`config.mk`:
```
export PLATFORM = asap7
export DESIGN_NAME = drum_envelope
export DESIGN_NICKNAME = d
export VERILOG_FILES = /design/src/rtl/drum_envelope.sv
export SDC_FILE = /design/constraint.sdc
export NUM_CORES = 1
export LEC_CHECK = 0
export BUFFER_PORTS_ARGS = -buffer_cell BUFx3_ASAP7_75t_R
export CAP_MARGIN = 10
export CORE_ASPECT_RATIO = 0.9
export CORE_MARGIN = 1
export CORE_UTILIZATION = 60
export CORNER = TC
export CTS_CLUSTER_SIZE = 12
export DETAILED_ROUTE_END_ITERATION = 10
export PLACE_DENSITY = 0.78
export SLEW_MARGIN = 25
export SYNTH_ARGS = -nofsm -noshare
export SYNTH_HDL_FRONTEND = slang
export SYNTH_SLANG_ARGS = --single-unit
```
`constraint.sdc`:
```
# times in ps, capacitances in fF
create_clock -name clk -period 2540 [get_ports clk]
set_clock_uncertainty 20 [all_clocks]
set_input_delay 127 -clock clk [delete_from_list [all_inputs] [get_ports clk]]
set_output_delay 127 -clock clk [all_outputs]
set_load 2 [all_outputs]
```
`src/rtl/drum_envelope.sv`:
```
// drum_envelope: attack/hold/decay amplitude envelope that scales offset-binary
// samples on each sample_tick, with a two-stage multiply pipeline to the DAC.
module drum_envelope #(
   parameter int HOLD_WIDTH = 16
) (
   input  logic                  clk,
   input  logic                  rst,
   input  logic                  trigger,
   input  logic                  sample_tick,
   input  logic [15:0]           sample_in,
   input  logic [15:0]           attack_step,
   input  logic [HOLD_WIDTH-1:0] hold_samples,
   input  logic [3:0]            decay_shift,
   output logic [15:0]           sample_out,
   output logic                  sample_out_valid,
   output logic [15:0]           env_level,
   output logic                  active
);
   typedef enum logic [1:0] {IDLE, ATTACK, HOLD, DECAY} state_t;
   state_t                state_q, state_d;
   logic [15:0]           env_q, env_d;
   logic [HOLD_WIDTH-1:0] cnt_q, cnt_d;
   logic [15:0]           p_q, p_d;
   logic                  v1_q;
   logic [15:0]           out_q, out_d;
   logic                  vld_q;
   logic [16:0]           sum;
   logic [16:0]           step;
   logic signed [15:0]    c;
   logic signed [32:0]    prod;
   always_comb begin
      sum = {1'b0, env_q} + {1'b0, attack_step};
      step = {1'b0, env_q >> decay_shift} + 17'd1;
      state_d = state_q;
      env_d = env_q;
      cnt_d = cnt_q;
      if (trigger) begin
         state_d = (attack_step == 16'd0) ? HOLD : ATTACK;
         env_d = (attack_step == 16'd0) ? 16'hFFFF : env_q;
         cnt_d = (attack_step == 16'd0) ? hold_samples : cnt_q;
      end else if (sample_tick) begin
         case (state_q)
            ATTACK: begin
               state_d = (sum >= 17'h0FFFF) ? HOLD : ATTACK;
               env_d = (sum >= 17'h0FFFF) ? 16'hFFFF : sum[15:0];
               cnt_d = (sum >= 17'h0FFFF) ? hold_samples : cnt_q;
            end
            HOLD: begin
               state_d = (cnt_q == '0) ? DECAY : HOLD;
               cnt_d = (cnt_q == '0) ? cnt_q : cnt_q - HOLD_WIDTH'(1);
            end
            DECAY: begin
               state_d = ({1'b0, env_q} <= step) ? IDLE : DECAY;
               env_d = ({1'b0, env_q} <= step) ? 16'd0 : env_q - step[15:0];
            end
            default: env_d = 16'd0;
         endcase
      end
      // stage 1 uses the level before this cycle's envelope update
      c = sample_in ^ 16'h8000;
      prod = 33'(c) * 33'($signed({1'b0, env_q}));
      p_d = sample_tick ? 16'(prod >>> 16) : p_q;
      out_d = v1_q ? (p_q ^ 16'h8000) : out_q;
   end
   always_ff @(posedge clk) begin
      if (!rst) begin
         state_q <= IDLE;
         env_q <= 16'd0;
         cnt_q <= '0;
         p_q <= 16'd0;
         v1_q <= 1'b0;
         out_q <= 16'h8000;
         vld_q <= 1'b0;
      end else begin
         state_q <= state_d;
         env_q <= env_d;
         cnt_q <= cnt_d;
         p_q <= p_d;
         v1_q <= sample_tick;
         out_q <= out_d;
         vld_q <= v1_q;
      end
   end
   assign sample_out = out_q;
   assign sample_out_valid = vld_q;
   assign env_level = env_q;
   assign active = (state_q != IDLE);
endmodule

```
==> results of run 1 <==
## synthesized netlist by cell type (33+ instances only)
library cell  number
AND2x2           284
AND3x1            68
AO21x1            87
AOI21x1           33
BUFx2            117
DFFHQNx1          68
FAx1             192
INVx1            402
NAND2x1          114
NOR2x1            48
OA211x2           81
OA21x2            48
OR2x2             49
OR3x1             43
XNOR2x2           95
XOR2x2            49
## cell type report
class | count | area (µm²) | share of cell area
clock inverters | 1 | 0.0729 | 0.000320
clock buffers | 14 | 2.08 | 0.00915
inverters | 403 | 17.6 | 0.0774
flip-flops and latches | 68 | 19.8 | 0.0870
well taps | 134 | 3.91 | 0.0171
multi-input cells | 1439 | 175 | 0.768
repair buffers | 103 | 9.30 | 0.0408
## power by group
group,internal [mW],switching (mW)
Combinational,0.169,0.174
Clock,0.0161,0.0123
Sequential,0.0391,0.00550
## critical path, delay by kind of cell, from the launching register on
family / cells / cell delay (ps)
AO/OA/AOI/OAI: 5 / 138
XOR/XNOR: 1 / 33
adder cells (fa/ha/maj): 10 / 462
buffers and inverters: 5 / 175
flip-flops: 1 / 100
AND/OR/NAND/NOR: 3 / 132
## worst min-delay path by stage
stage / slack (ps) / cells after the start / to / from
floorplan: 44 / 2 / cnt_q[2] / cnt_q[2]
global placement: 46 / 2 / cnt_q[2] / cnt_q[2]
detailed placement: 48 / 2 / cnt_q[2] / cnt_q[2]
CTS: 48 / 2 / cnt_q[2] / cnt_q[2]
global route: 50 / 2 / cnt_q[2] / cnt_q[2]
finish: 49 / 2 / cnt_q[2] / cnt_q[2]
## stage by stage
step	cells	worst slack, ps
2_1_floorplan	2037	1571
3_3_place_gp	2141	1478
3_5_place_dp	2145	1464
4_1_cts	2160	1462
5_1_grt	2162	1416
6_report	2162	1455
## cells in the final DEF (no fill, tap or decap), types with 5 or more instances in the layout
cell / n
OA21x2: 48
AOI21x1: 33
INVx1: 402
OR3x1: 43
OR2x2: 49
BUFx4: 9
AO32x1: 18
AND4x1: 27
AND5x1: 8
AO211x2: 6
XNOR2x2: 95
NOR2x1: 48
MAJx2: 32
XOR2x2: 49
AO22x1: 15
NAND2x1: 114
OR4x1: 22
BUFx3: 97
DFFHQNx1: 68
OA211x2: 81
OR5x1: 5
AO31x2: 7
AO21x1: 87
NAND3x1: 8
FAx1: 192
OA22x2: 8
AOI211x1: 17
AND2x2: 284
NOR3x1: 6
AND3x1: 68
AO221x1: 15
OAI21x1: 32
## cells by family (layout without fill, tap and decap cells)
kind of cell	after synthesis	after routing
adders and majority gates	224	224
and+or+nand+nor	684	684
DFF	68	68
AOI/OAI and AO/OA	386	386
buffers and inverters	530	521
xor gates and xnor gates	145	145
## sequential cells by signal, summed over array words and instances (netlist names)
signal and flops:
cnt_q 16, v1_q 1, p_q 16, env_level 16
state_q 2, sample_out 16, sample_out_valid 1
## metal layers
metal | vias to the layer above | GRT usage | wire length [µm]
M7 | - | 0 | 0
M6 | 0 | 0 | 1
M5 | 2 | 0.0199 | 96
M4 | 109 | 0.0309 | 671
M3 | 1268 | 0.274 | 2420
M2 | 9266 | 0.296 | 1590
M1 | 6087 | - | -
==> run summary, run 1 <==
RR Endpoint: p_q[14]
Mapped Cells: 2037
Share of the synthesized area in the top cell type: 0.176
XOR/XNOR Fraction of Synth Area: 0.105
Row cnt: 67
Fin util: 0.622
Final #Nets: 2272
R2R Setup Slk: 1455 ps
Main combinational cell family by area after synthesis: simple AND/OR/NAND/NOR gates
Remaining global-route overflow: 0
CTS Hold Bufs: 0
Worst hold path type: register to register
Seq/Total Area, Yosys: 0.0892
Post-synthesis compound-gate area fraction: 0.209
Setup crit end kind: register
Yosys warns: 1
Post-CTS sizing: 0
Synth Net Count: 2285
Total CTS buffers: 9
Fmax: 922 MHz
Core Footprint: 366 µm²
Drt total wl: 4780 µm
Status: complete, no violations
Vias in the first global route: 15700
Die area: 452 µm²
CTS tree: built
Worst path max stage delay: 103 ps
Largest net degree at the start of global routing: 60
Total negative setup slack: 0 ps
ANT nets after route: 0
Placed Area: 225 µm²
Worst reg2reg startpoint: env_level[8]
Crit-path slowest cell: FAx1
Minimum clock period: 1085 ps
Fraction of registers with async set/reset: 0
Iteration-0 DRC Markers: 506
Worst-case reg-to-reg path depth: 24
Final GP Congestion: 0.631
H-tree levels: 3
Final hold vios: 0
DRC: 0
Setup CP Type: register to register
Synth unique cells: 45
Simple-gate portion of the synthesized area: 0.279
Clock-pin slew on the worst setup and hold paths: 24 ps
First-pass GRT wire length: 7670 µm
CP endpoint: p_q[14]
CP dominant cell by count: FAx1
Post-CTS Repair Setup Buffers: 0
Port Buffers: 89
Vias per cell: 7.74
Mean post-synth cell area: 0.109 µm²
Syn Std Cell Area: 222 µm²
Total global-route track usage: 0.129
Final instance area: 228 µm²
Hold WS: 49.5 ps
X dimension of the die: 22.3 µm
Crit path required time: 2572 ps
Cell Pwr Density: 1820 nW/µm²
Detail Placement HPWL: 3790 µm
Cell Chain, Critical Path: INVx1 -> AND2x2 -> FAx1 -> INVx1 -> FAx1 -> INVx1 -> FAx1 -> INVx1 -> FAx1 -> INVx1 -> FAx1 -> FAx1 -> NAND2x1 -> MAJx2 -> MAJx2 -> MAJx2 -> AND4x1 -> AO21x1 -> MAJx2 -> OAI21x1 -> AO21x1 -> AO221x1 -> XOR2x2 -> OA21x2
I/O Pins: 90
Crit path arrival time: 1117 ps
Fin. max-slew vios: 0
Final Setup Violations: 0
Total power draw: 0.416 mW
Filler cells: 1960
Clock root cell: BUFx4
Largest cells by area after synthesis: FAx1 (18%), AND2x2 (11%), DFFHQNx1 (8.9%), INVx1 (7.9%), XNOR2x2 (6.9%)
CP max FO: 22
Max_slew headroom: 0.316
CTS max path bufs: 2
Adder-cell share of the synthesized area: 0.195
Worst setup SP type: register
Diode count: 0
Crit share post-route: 0.427
RSZ-0062 raised after global routing: no
Seq cells post-synth: 68
Share of cells above drive strength 1: 0.389
Clk sinks: 68
Top FF cell, synth: DFFHQNx1
Die Ht: 20.3 µm
Post-synth top area cell: FAx1
Leak Pwr: 190 nW
Maximum VDD drop: 1.06 mV
Initial core utilization: 0.607
Area grow syn2layout: 2.55%
Crit. Startpoint: env_level[8]
Via count: 16700
Clock latency on the worst-skew pair: 66 ps
Drt pass-1 iters: 4
Routed len/inst: 2.21 µm
Worst Tran Pin Value: 219 ps
Max-Cap Viols: 0
Note: power is estimated with default switching activity, not from simulation.
==> run 2: changes to the inputs <==
CORE_UTILIZATION = 58   (was 60)
PLACE_DENSITY = 0.79   (was 0.78)
clock period = 880 ps   (was 2540 ps; I/O delays follow)
==> run summary, run 2 (same netlist as run 1, synthesis figures left out) <==
Drt pass-1 iters: 7 (+3)
Routed len/inst: 2.16 µm (-2.4%)
Worst-case reg-to-reg path depth: 29 (+21%)
Commonest non-fill, non-tap cell in the layout: INVx1
WHS Path Cells: 4 (+2)
X dimension of the die: 22.6 µm (+1.6%)
Most frequent cells in the layout: INVx1 (389), AND2x2 (279), FAx1 (192)
Crit path arrival time: 902 ps (-215 ps)
R2R Setup Slk: 15 ps (-1441 ps)
ANT nets after route: 0 (unchanged)
Die Ht: 20.6 µm (+1.5%)
Filler cells: 1935 (-1.3%)
DRC: 0 (unchanged)
Minimum clock period: 865 ps (-219 ps)
Drt total wl: 4900 µm (+2.7%)
Total global-route track usage: 0.127 (-0.00183)
Worst hold path type: input port to register
Sequential cell area: 19.8 µm² (unchanged)
Final hold vios: 0 (unchanged)
Worst slack at placement: -23.1 ps (-1487 ps)
First-pass GRT wire length: 7860 µm (+2.5%)
Worst Tran Pin Value: 223 ps (+3.72 ps)
Clock root cell: BUFx4
Via count: 17400 (+4.1%)
Row cnt: 68 (+1.5%)
CTS max path bufs: 2 (unchanged)
Max-Cap Viols: 0 (unchanged)
CTS tree: built
Cell total after placement: 2206 (+2.8%)
Vias per cell: 7.66 (-1.1%)
Cell Pwr Density: 5290 nW/µm² (+190%)
Clock-pin slew on the worst setup and hold paths: 28 ps (+3 ps)
Core Footprint: 378 µm² (+3.1%)
Crit-path slowest cell: DFFHQNx1
Die area: 466 µm² (+3.1%)
Area of the multi-input gates: 176 µm² (+0.36%)
Crit share post-route: 0.984 (+0.556)
Port Buffers: 89 (unchanged)
Clk sinks: 68 (unchanged)
Setup crit end kind: register
Area grow syn2layout: 7.18%
Remaining global-route overflow: 0 (unchanged)
Worst reg2reg startpoint: env_level[11]
Max_slew headroom: 0.305 (-0.0116)
Status: complete, no violations
Diode count: 0 (unchanged)
Maximum VDD drop: 3.60 mV (+240%)
CP max FO: 12 (-45%)
I/O Pins: 90 (unchanged)
Hold path startpoint: hold_samples[1]
Fmax: 1160 MHz (+25%)
Share of cells above drive strength 1: 0.428 (+0.0389)
RR Endpoint: env_level[15]
Final #Nets: 2382 (+4.8%)
Final setup margin: 14.5 ps (-1441 ps)
Hold WS: 9.41 ps (-40.0 ps)
Worst path max stage delay: 62 ps (-40 ps)
Detail Placement HPWL: 4030 µm (+6.3%)
Fin. max-slew vios: 0 (unchanged)
RSZ-0062 raised after global routing: yes
Setup CP Type: register to register
Clock latency on the worst-skew pair: 66 ps (about the same)
Crit path required time: 916 ps (-1655 ps)
Iteration-0 DRC Markers: 435 (-14%)
Largest net degree at the start of global routing: 60 (unchanged)
Leak Pwr: 206 nW (+8.5%)
Initial core utilization: 0.588 (-0.0183)
Worst setup SP type: register
WHS Endpoint: cnt_q[1]
Final GP Congestion: 0.621 (-1.6%)
Vias in the first global route: 15900 (+1.1%)
H-tree levels: 3 (unchanged)
Final Setup Violations: 0 (unchanged)
Total CTS buffers: 9 (unchanged)
Post-route insts no fill: 2274 (+5.2%)
run 2: cell types whose count changed in the layout (fill, tap and decap cells not counted), sizes merged:
cell / change
BUF: +104
INV: +5
NAND2: +1
run 2: metrics by stage:
step	utilization	setup TNS [ps]	instance area, µm²	power [mW]
finish	0.631	0	238	1.26
global route	0.631	-59.8	238	1.31
CTS	0.620	0	234	1.21
detailed placement	0.613	-71.7	232	1.14
global placement	0.611	-45.1	231	1.12
floorplan	-	-31.7	224	1.04
run 2: critical path, delay by kind of cell (launching register included):
kind            cells  cell delay (ps)
simple gates       10              249
xor+xnor            1               39
fa+ha+maj           4               94
buf+inv             5              122
flops               1               62
compound gates      9              262
run 2: power by group:
part	total, mW	internal (mW)	switching [mW]	leakage [nW]
clock network	0.0613	0.0217	0.0396	1.64
registers	0.123	0.113	0.00993	15.3
logic	1.08	0.552	0.523	190
run 2: how the worst max path moves through the flow:
| stage | start | to | depth (start not counted) |
|---|---|---|---|
| after global routing | env_level[2] | p_q[14] | 26 |
| after CTS | env_level[12] | p_q[14] | 25 |
| after global placement | env_level[10] | p_q[14] | 24 |
| after detailed placement | env_level[10] | p_q[14] | 24 |
| final | env_level[11] | env_level[15] | 29 |
| after floorplan | env_level[4] | p_q[14] | 24 |
run 2: routing by layer:
layer | global-route usage | routed length [µm] | up-vias
M5 | 0.0177 | 108 | 4
M4 | 0.0354 | 717 | 106
M3 | 0.256 | 2410 | 1386
M6 | 0 | 2 | 0
M2 | 0.306 | 1660 | 9601
M1 | - | - | 6313
M7 | 0 | 0 | -
run 2: layout make-up:
cell class	count	share of cell area
Multi-Input combinational cell	1440	0.738
Sequential cell	68	0.0832
Timing Repair Buffer	212	0.0812
Inverter	403	0.0753
Tap cell	136	0.0166
Clock buffer	9	0.00386
Clock inverter	6	0.00208
run 2: what timing repair did:
action | CTS | global route
pin swaps | 4 | 47
cloned | 0 | 1
endpoints found under the setup margin | 6 | 21
hold endpoints to repair | 9 | 1
hold buffers | 8 | 1
setup buffers | 6 | 37
gates resized for setup | 0 | 23
==> run 3: changes to the inputs <==
ABC_AREA = 1   (was not set)
==> run summary, run 3 <==
Final GP Congestion: 0.605 (-2.6%)
Diode count: 0 (unchanged)
Clk sinks: 68 (unchanged)
Yosys warns: 1 (unchanged)
Most frequent cells in the layout: INVx1 (473), NOR2x1 (374), FAx1 (192)
Die area: 486 µm² (+4.4%)
Share of cells above drive strength 1: 0.240 (-0.187)
Detail Placement HPWL: 4300 µm (+6.6%)
Final hold vios: 0 (unchanged)
Largest cells by area after synthesis: FAx1 (17%), NOR2x1 (14%), XOR2x2 (9.1%), INVx1 (8.9%), DFFHQNx1 (8.5%)
Crit path required time: 911 ps (-5 ps)
Worst hold path type: input port to register
Drt pass-1 iters: 4 (-3)
Initial core utilization: 0.585 (-0.00301)
Seq/Total Area, Yosys: 0.0851 (-0.00411)
Worst Tran Pin Value: 214 ps (-8.52 ps)
I/O Pins: 90 (unchanged)
Area grow syn2layout: 5.38%
Filler cells: 2144 (+11%)
Syn Std Cell Area: 233 µm² (+4.8%)
Drt total wl: 5060 µm (+3.2%)
GR peak layer: M2
RSZ-0062 raised after global routing: no
Final Setup Violations: 0 (unchanged)
Die Ht: 21.0 µm (+2.2%)
Seq cells post-synth: 68 (unchanged)
Post-CTS Repair Setup Buffers: 0 (-6)
Fmax: 1190 MHz (+3.1%)
GR Util M2: 0.302 (-0.00375)
Final #Nets: 2540 (+6.6%)
Fin. max-slew vios: 0 (unchanged)
CP max FO: 8 (-4)
CTS tree: built
CTS max path bufs: 2 (unchanged)
Port Buffers: 89 (unchanged)
Leak Pwr: 193 nW (-6.7%)
First-pass GRT wire length: 8130 µm (+3.4%)
Top FF cell, synth: DFFHQNx1
Vias in the first global route: 16500 (+3.9%)
Status: complete, no violations
Commonest non-fill, non-tap cell in the layout: INVx1
Max-Cap Viols: 0 (unchanged)
Worst setup SP type: register
Grt M3 use: 0.271 (+0.0150)
Remaining global-route overflow: 0 (unchanged)
Clock root cell: BUFx4
Total CTS buffers: 9 (unchanged)
Post-synth top area cell: FAx1
Commonest cells post-synth: INVx1 (473), NOR2x1 (374), FAx1 (192), NAND2x1 (182)
Total global-route track usage: 0.128 (+0.00171)
Crit path arrival time: 870 ps (-31 ps)
Minimum clock period: 839 ps (-26.1 ps)
M4 global-route usage: 0.0303 (-0.00509)
X dimension of the die: 23.1 µm (+2.2%)
Maximum VDD drop: 4.33 mV (+20%)
Mapped Cells: 2220 (+9.0%)
Routed len/inst: 2.08 µm (-3.7%)
Iteration-0 DRC Markers: 393 (-9.7%)
Max_slew headroom: 0.331 (+0.0266)
Clock latency on the worst-skew pair: 64 ps (-2 ps)
Row cnt: 70 (+2.9%)
DRC: 0 (unchanged)
Fin util: 0.617 (-0.0137)
Vias per cell: 7.18 (-6.2%)
Clock-pin slew on the worst setup and hold paths: 23 ps (-4 ps)
ANT nets after route: 0 (unchanged)
Crit share post-route: 0.954 (-0.0297)
Share of the synthesized area in the top cell type: 0.168 (-0.00813)
Total negative setup slack: 0 ps (unchanged)
Synth Net Count: 2468 (+8.0%)
H-tree levels: 3 (unchanged)
Largest net degree at the start of global routing: 42 (-30%)
Synth unique cells: 44 (-2.2%)
Core Footprint: 398 µm² (+5.4%)
Mean post-synth cell area: 0.105 µm² (-3.8%)
Setup crit end kind: register
Count leader, synth: INVx1
Setup CP Type: register to register
Via count: 17500 (+0.48%)
Cell Pwr Density: 5680 nW/µm² (+7.5%)
Fraction of registers with async set/reset: 0 (unchanged)
[run 3: cell count changes after synthesis, sizes merged, moves of 32 or more]
| cell | change |
|---|---|
| AND2 | -196 |
| XOR2 | +83 |
| OA211 | -67 |
| MAJ | -32 |
| AOI21 | +99 |
| XNOR2 | -80 |
| OR2 | -38 |
| OAI21 | +54 |
| NAND2 | +79 |
| AO21 | +36 |
| INV | +88 |
| NOR2 | +332 |
[run 3: worst paths after layout]
path	from	to	slack, ps	cells after the start
setup / recovery	env_level[11]	p_q[11]	41	21
hold / removal	hold_samples[12]	cnt_q[12]	12	4
setup reg to reg	env_level[11]	p_q[11]	41	21
hold reg to reg	p_q[10]	sample_out[10]	26	1
[run 3: metrics by stage]
step	cell area [µm²]	total power [mW]	setup WS, ps	hold WS (ps)	std cells
final	246	1.40	40.6	11.7	2437
after global routing	246	1.46	2.46	9.00	2437
after CTS	245	1.40	37.0	1.20	2436
after detailed placement	243	1.31	30.7	31.3	2418
after global placement	243	1.30	35.5	30.7	2418
after floorplan	233	1.19	58.7	29.5	2220
[run 3: report_power, final]
| part | total, mW | internal (mW) | leakage (nW) | switching [mW] |
|---|---|---|---|---|
| clock | 0.0880 | 0.0527 | 3.42 | 0.0353 |
| sequential | 0.126 | 0.114 | 15.5 | 0.0120 |
| combinational | 1.18 | 0.545 | 174 | 0.636 |
| total | 1.40 | 0.712 | 193 | 0.684 |
[run 3: area by class of cell]
| class | instances | area (µm²) | area share |
|---|---|---|---|
| Multi-Input combinational cell | 1560 | 182 | 0.743 |
| Inverter | 491 | 21.8 | 0.0889 |
| Sequential cell | 68 | 19.9 | 0.0809 |
| Timing Repair Buffer | 162 | 14.8 | 0.0604 |
| Tap cell | 140 | 4.08 | 0.0166 |
| Clock buffer | 14 | 2.27 | 0.00926 |
| Clock inverter | 2 | 0.190 | 0.000772 |
[run 3: worst max-delay path: stages, from the launching register on]
cell and delay [ps]:
DFFHQNx1 94, NOR2x1 35, FAx1 63, INVx1 18
FAx1 42, INVx1 18, FAx1 41, INVx1 18
FAx1 43, INVx1 21, FAx1 64, FAx1 90
XOR2x2 55, AND3x1 29, INVx1 11, NAND2x1 10
AND3x1 25, OA21x2 25, AO21x1 26, AOI21x1 20
XNOR2x2 32, OA21x2 20
[run 3: cell families (layout without fill, tap and decap cells)]
logic type,after synthesis,count (layout),synth area share
AOI/OAI and AO/OA,450,450,0.209
xor gates and xnor gates,148,148,0.102
adders and majority gates,192,192,0.168
buffers and inverters,592,669,0.132
DFF,68,68,0.0851
and+or+nand+nor,770,770,0.304
[run 3: timing repair]
action,in CTS,in global routing
endpoints found under the setup margin,0,2
hold buffers,2,1
endpoints found under the hold margin,9,2
gates resized for setup,0,2
[run 3: metal layers]
layer,share of wire,up-vias,wire [µm]
M1,-,6445,-
M2,0.33,9648,1650
M3,0.50,1286,2540
M4,0.15,114,766
M5,0.020,0,102
M6,0,0,0
M7,0,-,0
